$ cat src/rtl/countdown_timer_ctrl.sv
// Seconds countdown sequencer with a tick-enable prescaler and a start/pause/stop FSM.
// Everything runs on CLK_IN; the prescaler only produces single-cycle enables.
module countdown_timer_ctrl #(
    parameter int CLOCK_FREQ = 50000000,
    parameter int TICK_HZ    = 1,
    parameter int CNT_W      = 8
) (
    input  logic             CLK_IN,
    input  logic             RST,
    input  logic             START,
    input  logic             PAUSE,
    input  logic             STOP,
    input  logic [CNT_W-1:0] LOAD_VAL,
    output logic [CNT_W-1:0] REMAIN,
    output logic             TICK_OUT,
    output logic             DONE,
    output logic             BUSY,
    output logic [1:0]       STATE
);

    localparam int DIV = CLOCK_FREQ / TICK_HZ - 1;
    localparam int PW  = (DIV < 1) ? 1 : $clog2(DIV + 1);
    localparam logic [PW-1:0] DIV_P = PW'(DIV);

    typedef enum logic [1:0] {
        IDLE   = 2'd0,
        RUN    = 2'd1,
        PAUSED = 2'd2,
        FIN    = 2'd3
    } state_t;

    state_t           r_state;
    logic [PW-1:0]    r_presc;
    logic [CNT_W-1:0] r_remain;
    logic             r_tick;
    logic             r_done;
    logic             r_busy;

    logic w_terminal;
    logic w_load_ok;
    logic w_last;

    assign w_terminal = (r_presc == DIV_P);
    assign w_load_ok  = (LOAD_VAL != '0);
    assign w_last     = (r_remain == CNT_W'(1));

    // STOP outranks START, which outranks PAUSE; TICK/DONE default low so they never stretch.
    always_ff @(posedge CLK_IN) begin
        r_tick <= 1'b0;
        r_done <= 1'b0;
        if (RST) begin
            r_state  <= IDLE;
            r_presc  <= '0;
            r_remain <= '0;
            r_busy   <= 1'b0;
        end else if (STOP) begin
            r_state  <= IDLE;
            r_presc  <= '0;
            r_remain <= '0;
            r_busy   <= 1'b0;
        end else begin
            case (r_state)
                IDLE, FIN: begin
                    if (START && w_load_ok) begin
                        r_state  <= RUN;
                        r_remain <= LOAD_VAL;
                        r_presc  <= '0;
                        r_busy   <= 1'b1;
                    end
                end
                RUN: begin
                    if (w_terminal) begin
                        r_presc <= '0;
                        r_tick  <= 1'b1;
                        if (r_remain != '0) begin
                            r_remain <= r_remain - CNT_W'(1);
                        end
                        // The final tick wins over a coincident PAUSE.
                        if (w_last) begin
                            r_state <= FIN;
                            r_done  <= 1'b1;
                            r_busy  <= 1'b0;
                        end else if (PAUSE) begin
                            r_state <= PAUSED;
                        end
                    end else begin
                        r_presc <= r_presc + PW'(1);
                        if (PAUSE) begin
                            r_state <= PAUSED;
                        end
                    end
                end
                PAUSED: begin
                    if (PAUSE) begin
                        r_state <= RUN;
                    end
                end
                default: begin
                    r_state <= IDLE;
                end
            endcase
        end
    end

    assign REMAIN   = r_remain;
    assign TICK_OUT = r_tick;
    assign DONE     = r_done;
    assign BUSY     = r_busy;
    assign STATE    = r_state;

endmodule

$ cat config.mk
export PLATFORM = ihp-sg13g2
export DESIGN_NAME = countdown_timer_ctrl
export DESIGN_NICKNAME = d
export VERILOG_FILES = /design/src/rtl/countdown_timer_ctrl.sv
export SDC_FILE = /design/constraint.sdc
export NUM_CORES = 1
export LEC_CHECK = 0
export BUFFER_PORTS_ARGS = -buffer_cell sg13g2_buf_2
export CAP_MARGIN = 20
export CORE_MARGIN = 25
export CORE_UTILIZATION = 30
export DETAILED_ROUTE_END_ITERATION = 7
export SLEW_MARGIN = 20
export SYNTH_ARGS = -nofsm -noshare
export SYNTH_HDL_FRONTEND = slang
export SYNTH_SLANG_ARGS = --single-unit
$ cat constraint.sdc
create_clock -name CLK_IN -period 2.62 [get_ports CLK_IN]
set_input_delay 0.655 -clock CLK_IN [delete_from_list [all_inputs] [get_ports CLK_IN]]
set_output_delay 0.655 -clock CLK_IN [all_outputs]
set_load 0.01 [all_outputs]
# Word level (Yosys, flattened, before mapping)
# Cells that the tools add are included.
classes:
  n_reduce_logical: 13
  n_eq_ne: 10
  muxes: 19
  n_addsub: 2
  bitwise_logic: 2
ops:
  columns: ["op", "n"]
  rows:
  - ["$mux 26", 2]
  - ["$pmux 26 s2", 1]
  - ["$add 26x1->26 const B", 1]
  - ["$eq 26x26->1 const B", 1]
  - ["$mux 8", 3]
  - ["$pmux 8 s2", 1]
  - ["$reduce_bool 8->1", 2]
  - ["$mux 2", 5]
  - ["$ne 2x2->1 const B", 5]
  - ["$eq 8x1->1 const B", 1]
  - ["$reduce_and 4->1", 2]
  - ["$sub 8x1->8 const B", 1]
  - ["$pmux 2 s3", 1]
  - ["$mux 1", 5]
  - ["$eq 2x2->1 const B", 2]
  - ["$reduce_and 2->1", 2]
  - ["$reduce_or 2->1", 2]
  - ["$reduce_or 4->1", 1]
  - ["$reduce_or 3->1", 1]
  - ["$eq 2x1->1 const B", 1]
  - ["$logic_not 2->1", 1]
  - ["$not 1->1", 2]
  - ["$pmux 1 s2", 1]
  - ["$reduce_bool 2->1", 1]
  - ["$logic_and 1x1->1", 1]
word_totals:
  out_inout_bits: 13
  reg_bits: 39

# Logic depth before layout (Yosys ltp)
# Gate-level depths: netlist of the first run.
logic_depth:
  ltp_word: 4
  mapped_depth: 9

# Worst setup path after synthesis of the first run
# Ideal clock, no wire load.
synth_path:
  path_kind: "input port to flip-flop"
  start: "input LOAD_VAL[7]"
  end: "register r_presc[12]"
  cell_stages: 8
  n_path_buf: 3
  setup_ns: 0.118
  t_arrival_ns: 1.547
  t_required_ns: 2.502
  path_slack_ns: 0.955
  path_cell_list: "nor4_2 a21o_1 buf_2 and2_1 buf_2 buf_2 nor3_1 mux2_1"
synth_between:
  elab_chain_cells: 4
synth_rtl:
  columns: ["item", "line_no", "rtl"]
  rows:
  - ["start: declaration", "13", "input logic [CNT_W-1:0] LOAD_VAL,"]
  - ["$reduce_bool 8->1", "44", "assign w_load_ok = (LOAD_VAL != '0);"]
  - ["$logic_and 1x1->1", "64", "if (START && w_load_ok) begin"]
  - ["$ne 2x2->1 (no line)", null, null]
  - ["$reduce_and 2->1 (no line)", null, null]
  - ["end signal: assignment", "87", "r_presc <= r_presc + PW'(1);"]
  - ["end: declaration", "33", "logic [PW-1:0] r_presc;"]
# Every way passes these cells.
# A chain may end at the register's enable or synchronous reset.

# Worst setup path in the final report of the first run
layout_path:
  start: "input LOAD_VAL[3]"
  end: "register r_presc[23]"
# The elaborated chain is that of the path after synthesis.

==> metrics.md, run 1 <==
| Metric | Value |
|---|---|
| Final setup fails | 0 |
| Top FF cell, synth | dfrbpq_1 |
| Global route overflow | 0 |
| Drt drc | 0 |
| Worst Hold Depth | 2 |
| Final WS setup | 864 ps |
| Fmax | 569 MHz |
| Final HPWL DP | 7760 µm |
| Mapped Area | 4790 µm² |
| RePlAce Congestion | 0.515 |
| Final ANT Viol Nets | 0 |
| Largest net degree at the start of global routing | 9 |
| Drt pass-1 iters | 4 |
| Initial Util | 30.5% |
| Hold Buf Count CTS | 0 |
| Port bufs | 25 |
| TNS Setup | 0 ps |
| Antenna violations before repair | 0 |
| Yosys warning count | 1 |
| CP cell instances | buf_2, nor4_2, a221oi_1, nand2b_1, buf_1, nor3_1, mux2_1 |
| Die Area | 31100 µm² |
| Crit path DAT | 1870 ps |
| Worst min path class | reg -> reg |
| Reg-to-Reg End | REMAIN[5] |
| Mean routed wirelength per cell | 25.3 µm |
| Area Growth Syn to Fin | 13.6% |
| Max_cap viols | 0 |
| Seq/Total Area, Yosys | 39.9% |
| Initial DRC Count | 151 |
| CP startpoint kind | input pin |
| Power Dens Cells | 214 nW/µm² |
| Final hold viol count | 0 |
| Via density | 6.43 |
| Worst Hold Launch | r_presc[15] |
| # resized after CTS | 0 |
| VDD IR-drop max | 2.41 mV |
| CTS root buf | buf_4 |
| Clk sinks | 39 |
| Slowest cell on crit path | a221oi_1 |
| Largest stage delay, worst path | 280 ps |
| First-pass GRT wire length | 16000 µm |
| Routed wire length | 10000 µm |
| RSZ-0062 raised after global routing | false |
| CTS max path bufs | 2 |
| Worst endpoint required time | 2730 ps |
| N_diodes | 0 |
| Delay-heaviest family, CP | simple AND/OR/NAND/NOR gates |
| Core ar. | 15700 µm² |
| Min-Delay Endpoint | r_presc[15] |
| Slew @ Worst Pin | 451 ps |
| Worst slack, placed | 641 ps |
| Syn Area/Cell | 15.1 µm² |
| FF-to-FF path depth | 7 |
| Tot GR Track Use | 4.45% |
| Share of layout cells above drive strength 1 | 10.9% |
| Lkg Pwr | 651 nW |
| Fin crit share | 67.0% |
| Nature of the critical path endpoint | flip-flop |
| Clock tree from TritonCTS | built |
| Max-fanout violation count | 0 |
| Mapped Cells | 317 |
| Final min period | 1760 ps |
| Vias in the first global route | 2596 |
| Vias | 2546 |
| Synth Register Bits | 39 |
| H-tree depth | 3 |
| WP buf/inv | 2 |
| Worst-skew pair later-pin latency | 230 ps |
| Final Slew Violations | 0 |
| Reg2reg start | r_presc[2] |
| TritonCTS buffer count | 9 |
| Count of cell types in the netlist | 31 |
| Ports | 26 |
| Total Power | 1.16 mW |
| Post-CTS setup buffers | 0 |
| Nets | 410 |
| Die H | 176 µm |
| Outcome | finished clean |
| Clock-pin slew on the worst setup and hold paths | 40 ps |
| FF-to-FF setup slack | 880 ps |
| Post-synth top area cell | dfrbpq_1 |
| Row cnt | 33 |
| Well Taps | 0 |
| Most frequent cells in the layout | 39 x dfrbpq_1, 39 x tiehi, 26 x nand4_1 |
| CP max FO | 8 |
| Area share of the largest cell type after synthesis | 39.9% |
| Setup CP Type | in -> reg |
| Die X | 176 µm |
| Main area contributors after synthesis | dfrbpq_1 40%, nand4_1 5.9%, mux2_1 4.9% |
| Worst slew margin | 82.0% |
| Setup Skew | 3.77 ps |
## stage by stage
step           hold WS (ps)  util, %  cell area, µm²  cells
2_1_floorplan           280        -            5060    355
3_3_place_gp            296     33.8            5300    386
3_5_place_dp            305     33.8            5300    386
4_1_cts                 318     34.7            5440    396
5_1_grt                 351     34.7            5440    396
6_report                316     34.7            5440    396
## synth_stat cells (2+ instances only)
cell type and instances:
a21o_1 8, a21oi_1 11, a221oi_1 9, and2_1 13, and3_1 8, and4_1 5
buf_1 9, buf_2 8, buf_4 2, dfrbpq_1 39, inv_1 10, mux2_1 13
nand2_1 25, nand2b_1 6, nand3_1 18, nand4_1 26, nor2_1 23, nor2_2 2
nor2b_1 5, nor3_1 12, nor3_2 2, nor4_1 12, nor4_2 4, o21ai_1 18
or2_1 9, or3_1 2, or4_1 14
## flip-flops by register name, summed over array words and instances, names as in the netlist
register and cells:
DONE 1, STATE 2, REMAIN 8, BUSY 1, TICK_OUT 1, r_presc 26
## worst min-delay path: stages (launching register included)
cell	delay (ps)
dfrbpq_1	190
nand2_1	40
o21ai_1	50
## routing by layer
layer   vias to the layer above  GRT usage (%)  wire length (µm)
Metal5                        -              0                 0
Metal4                        0          0.173               422
Metal3                       69           7.49              4620
Metal2                     1150           10.5              4960
Metal1                     1327              -                 -
## cell families (layout without fill, tap and decap cells)
family,Yosys count,in the layout,share of synthesized area [%]
buffers and inverters,29,70,4.62
AO/OA/AOI/OAI,46,46,10.3
multiplexers,13,13,4.93
other,1,39,0.152
flip-flops,39,39,39.9
AND/OR/NAND/NOR,188,188,39.7
XOR/XNOR,1,1,0.303
## worst max-delay path by stage
stage / cells past startpoint / endpoint / startpoint / slack [ps]
6_report: 7 / r_presc[23] / LOAD_VAL[3] / 860
2_1_floorplan: 8 / r_presc[12] / LOAD_VAL[7] / 950
5_1_grt: 7 / r_presc[23] / LOAD_VAL[3] / 780
3_3_place_gp: 7 / r_presc[23] / LOAD_VAL[3] / 700
4_1_cts: 7 / r_presc[23] / LOAD_VAL[3] / 890
3_5_place_dp: 7 / r_presc[23] / LOAD_VAL[3] / 640
## power by group
group,total (mW),switching [mW],internal [mW]
registers,0.817,0.00489,0.812
clock network,0.257,0.130,0.127
logic,0.0868,0.0568,0.0300
total,1.16,0.192,0.969
## cell type report
cell class / count / area, µm²
Multi-Input combinational cell: 248 / 2650
Timing Repair Buffer: 50 / 408
Clock inverter: 1 / 5.44
Fill cell: 1053 / 10200
Inverter: 10 / 54.4
Clock buffer: 9 / 131
Sequential cell: 39 / 1910
Tie cell: 39 / 283
Power figures use the tool's default switching activity.
==> inputs of run 2 (changes only) <==
--- a/config.mk
+++ b/config.mk
@@ -5,6 +5,7 @@
 export SDC_FILE = /design/constraint.sdc
 export NUM_CORES = 1
 export LEC_CHECK = 0
+export ABC_AREA = 1
 export BUFFER_PORTS_ARGS = -buffer_cell sg13g2_buf_2
 export CAP_MARGIN = 20
 export CORE_MARGIN = 25
==> constraint.sdc (replaced) <==
create_clock -name CLK_IN -period 1.65 [get_ports CLK_IN]
set_input_delay 0.4125 -clock CLK_IN [delete_from_list [all_inputs] [get_ports CLK_IN]]
set_output_delay 0.4125 -clock CLK_IN [all_outputs]
set_load 0.01 [all_outputs]
==> run 2 against run 1 <==
Net effect: worst hold slack improved by 3.9 ps; synthesized cell count down 11%; die area shrank 12%; register-to-register slack worse by 700 ps; first-iteration DRC count is 47% lower; critical path depth increased by 3; global-route usage is 0.54 points lower; power grew 60%; clock skew increased by 3.5 ps; combinational power grew 69%; worst setup slack got worse by 680 ps; sequential share of layout area increased by 5.6 points; largest cell class is now registers; highest routed layer unchanged.
==> metrics.md, run 2 <==
| Metric | Value |
|---|---|
| Antenna violations before repair | 0 (unchanged) |
| Synth Register Bits | 39 (unchanged) |
| Routed wire length | 7300 µm (-27%) |
| Yosys warning count | 1 (unchanged) |
| Delay-heaviest family, CP | simple AND/OR/NAND/NOR gates |
| Well Taps | 0 (unchanged) |
| Finished Cell Area | 4690 µm² (-14%) |
| Drt drc | 0 (unchanged) |
| Slowest cell on crit path | dfrbpq_1 |
| RSZ-0062 raised after global routing | false |
| Outcome | finished clean |
| Metal3 routed WL | 3140 µm (-32%) |
| Final setup fails | 0 (unchanged) |
| Seq/Total Area, Yosys | 48.0% (+8.1 points) |
| Worst endpoint required time | 1750 ps (-980 ps) |
| Mapped Cells | 283 (-11%) |
| Largest net degree at the start of global routing | 9 (unchanged) |
| CP max FO | 4 (-4) |
| RePlAce Congestion | 0.466 (-9.5%) |
| Worst min path class | reg -> reg |
| Port bufs | 25 (unchanged) |
| Most common cell after layout, fill and taps aside | nor2_1 |
| Share of layout cells above drive strength 1 | 13.8% (+3.0 points) |
| Cell Count, Final, Fillers Out | 369 (-6.8%) |
| Mapped Area | 3980 µm² (-17%) |
| Power Dens Cells | 397 nW/µm² (+86%) |
| Max-fanout violation count | 0 (unchanged) |
| Post-synth top area cell | dfrbpq_1 |
| Largest Register | r_presc |
| Row cnt | 30 (-9.1%) |
| TNS Setup | 0 ps (unchanged) |
| Die X | 165 µm (-6.3%) |
| Top FF cell, synth | dfrbpq_1 |
| Final WS setup | 185 ps (-679 ps) |
| Area Growth Syn to Fin | 17.9% |
| Post-CTS setup buffers | 0 (unchanged) |
| Initial DRC Count | 80 (-47%) |
| Max_cap viols | 0 (unchanged) |
| Worst slack, placed | 86.9 ps (-554 ps) |
| Fin crit share | 88.8% |
| Lkg Pwr | 526 nW (-19%) |
| Largest stage delay, worst path | 230 ps (-50 ps) |
| Setup Skew | 7.25 ps (+3.48 ps) |
| Crit path DAT | 1570 ps (-300 ps) |
| VDD IR-drop max | 3.71 mV (+54%) |
| Initial Util | 30.6% (+0.075 points) |
| H-tree depth | 3 (unchanged) |
| Main area contributors after synthesis | dfrbpq_1 48%, nor2_1 7.8%, nand2_1 6.0% |
| CTS max path bufs | 2 (unchanged) |
| Final hold viol count | 0 (unchanged) |
| Nature of the critical path endpoint | flip-flop |
| N_diodes | 0 (unchanged) |
| Syn Area/Cell | 14.1 µm² (-6.9%) |
| Slew @ Worst Pin | 229 ps (-222 ps) |
| Worst slew margin | 90.9% (+8.9 points) |
| Count of cell types in the netlist | 25 (-19%) |
| CP cell instances | nand2_2, nor2_2, nand3_1, nor3_2, nand4_1, nor2_2, nand3_1, inv_1, a21oi_1, nor3_2 |
| WP buf/inv | 1 (-1) |
| Final HPWL DP | 5940 µm (-23%) |
| CP startpoint kind | flip-flop |
| Tot GR Track Use | 3.92% (-0.54 points) |
| Global route overflow | 0 (unchanged) |
| DP Cell Count | 359 (-7.0%) |
| Vias | 1993 (-22%) |
| WL Metal4 | 149 µm (-65%) |
| Commonest cells post-synth | 43 x nor2_1, 39 x dfrbpq_1, 34 x inv_1 |
| Mean routed wirelength per cell | 19.8 µm (-22%) |
| Most frequent cells in the layout | 43 x nor2_1, 39 x dfrbpq_1, 39 x tiehi, 35 x inv_1, 33 x nand2_1 |
| Ports | 26 (unchanged) |
| First-pass GRT wire length | 11900 µm (-26%) |
| Most common cell in the netlist | nor2_1 |
| Vias in the first global route | 2008 (-23%) |
| TritonCTS buffer count | 9 (unchanged) |
| Drt pass-1 iters | 4 (unchanged) |
| Max FFs per register | 26 (unchanged) |
| Final ANT Viol Nets | 0 (unchanged) |
| CTS root buf | buf_4 |
| Final Util | 36.1% (+1.4 points) |
| Setup CP Type | reg -> reg |
| Final min period | 1470 ps |
| Clock-pin slew on the worst setup and hold paths | 50 ps (about the same) |
| Final Slew Violations | 0 (unchanged) |
| Area share of the largest cell type after synthesis | 48.0% (+8.1 points) |
| Fmax | 683 MHz |
| Clk sinks | 39 (unchanged) |
| Die H | 165 µm (-6.3%) |
| Via density | 5.40 (-16%) |
| Core ar. | 13000 µm² (-17%) |
| Clock tree from TritonCTS | built |
| Placed inst area | 4540 µm² (-14%) |
| Die Area | 27300 µm² (-12%) |
| Nets | 383 (-6.6%) |
| Wl on Metal2 | 4010 µm (-19%) |
| Worst-skew pair later-pin latency | 230 ps (about the same) |
run 2: timing repair:
item,4_1_cts,5_1_grt
gates resized for setup,0,1
setup endpoints to repair,0,2
hold buffers,0,0
run 2: worst paths after layout:
path          startpoint     endpoint  slack [ps]  cells past startpoint
max           r_presc[0]  r_presc[23]         180                     10
min          r_presc[14]  r_presc[14]         320                      2
max reg2reg   r_presc[0]  r_presc[23]         180                     10
min reg2reg  r_presc[14]  r_presc[14]         320                      2
run 2: stage by stage:
| step | total power, mW | hold slack [ps] |
|---|---|---|
| 3_3_place_gp | 1.46 | 302 |
| 6_report | 1.86 | 320 |
| 2_1_floorplan | 1.42 | 287 |
| 3_5_place_dp | 1.46 | 305 |
| 4_1_cts | 1.88 | 319 |
| 5_1_grt | 1.93 | 343 |
run 2: cell type report:
type / instances / area, µm²
fillers: 877 / 8320
clock buffers: 9 / 131
repair buffers: 44 / 381
flip-flops and latches: 39 / 1910
clock inverters: 1 / 5.44
multi-input cells: 201 / 1780
tie cells: 39 / 283
inverters: 36 / 200
run 2: cells by family after synthesis:
family          synth area share [%]
buf+inv                         7.34
compound gates                  12.9
simple gates                    31.6
other cells                    0.182
flops                           48.0
run 2: power breakdown:
group | switching (mW) | total, mW | internal, mW
Combinational | 0.0944 | 0.147 | 0.0522
Sequential | 0.00963 | 1.30 | 1.29
Clock | 0.209 | 0.411 | 0.201
Total | 0.313 | 1.86 | 1.55
run 2: routing by layer:
metal | part of all wire, % | GRT usage (%) | vias up
Metal4 | 2.0 | 0 | 0
Metal1 | - | - | 1103
Metal5 | 0 | 0 | -
Metal3 | 43 | 5.99 | 31
Metal2 | 55 | 10.2 | 859
run 2: worst min-delay path: stages, from the launching register on:
cell	delay [ps]
dfrbpq_1	200
a21oi_1	50
nor3_1	40
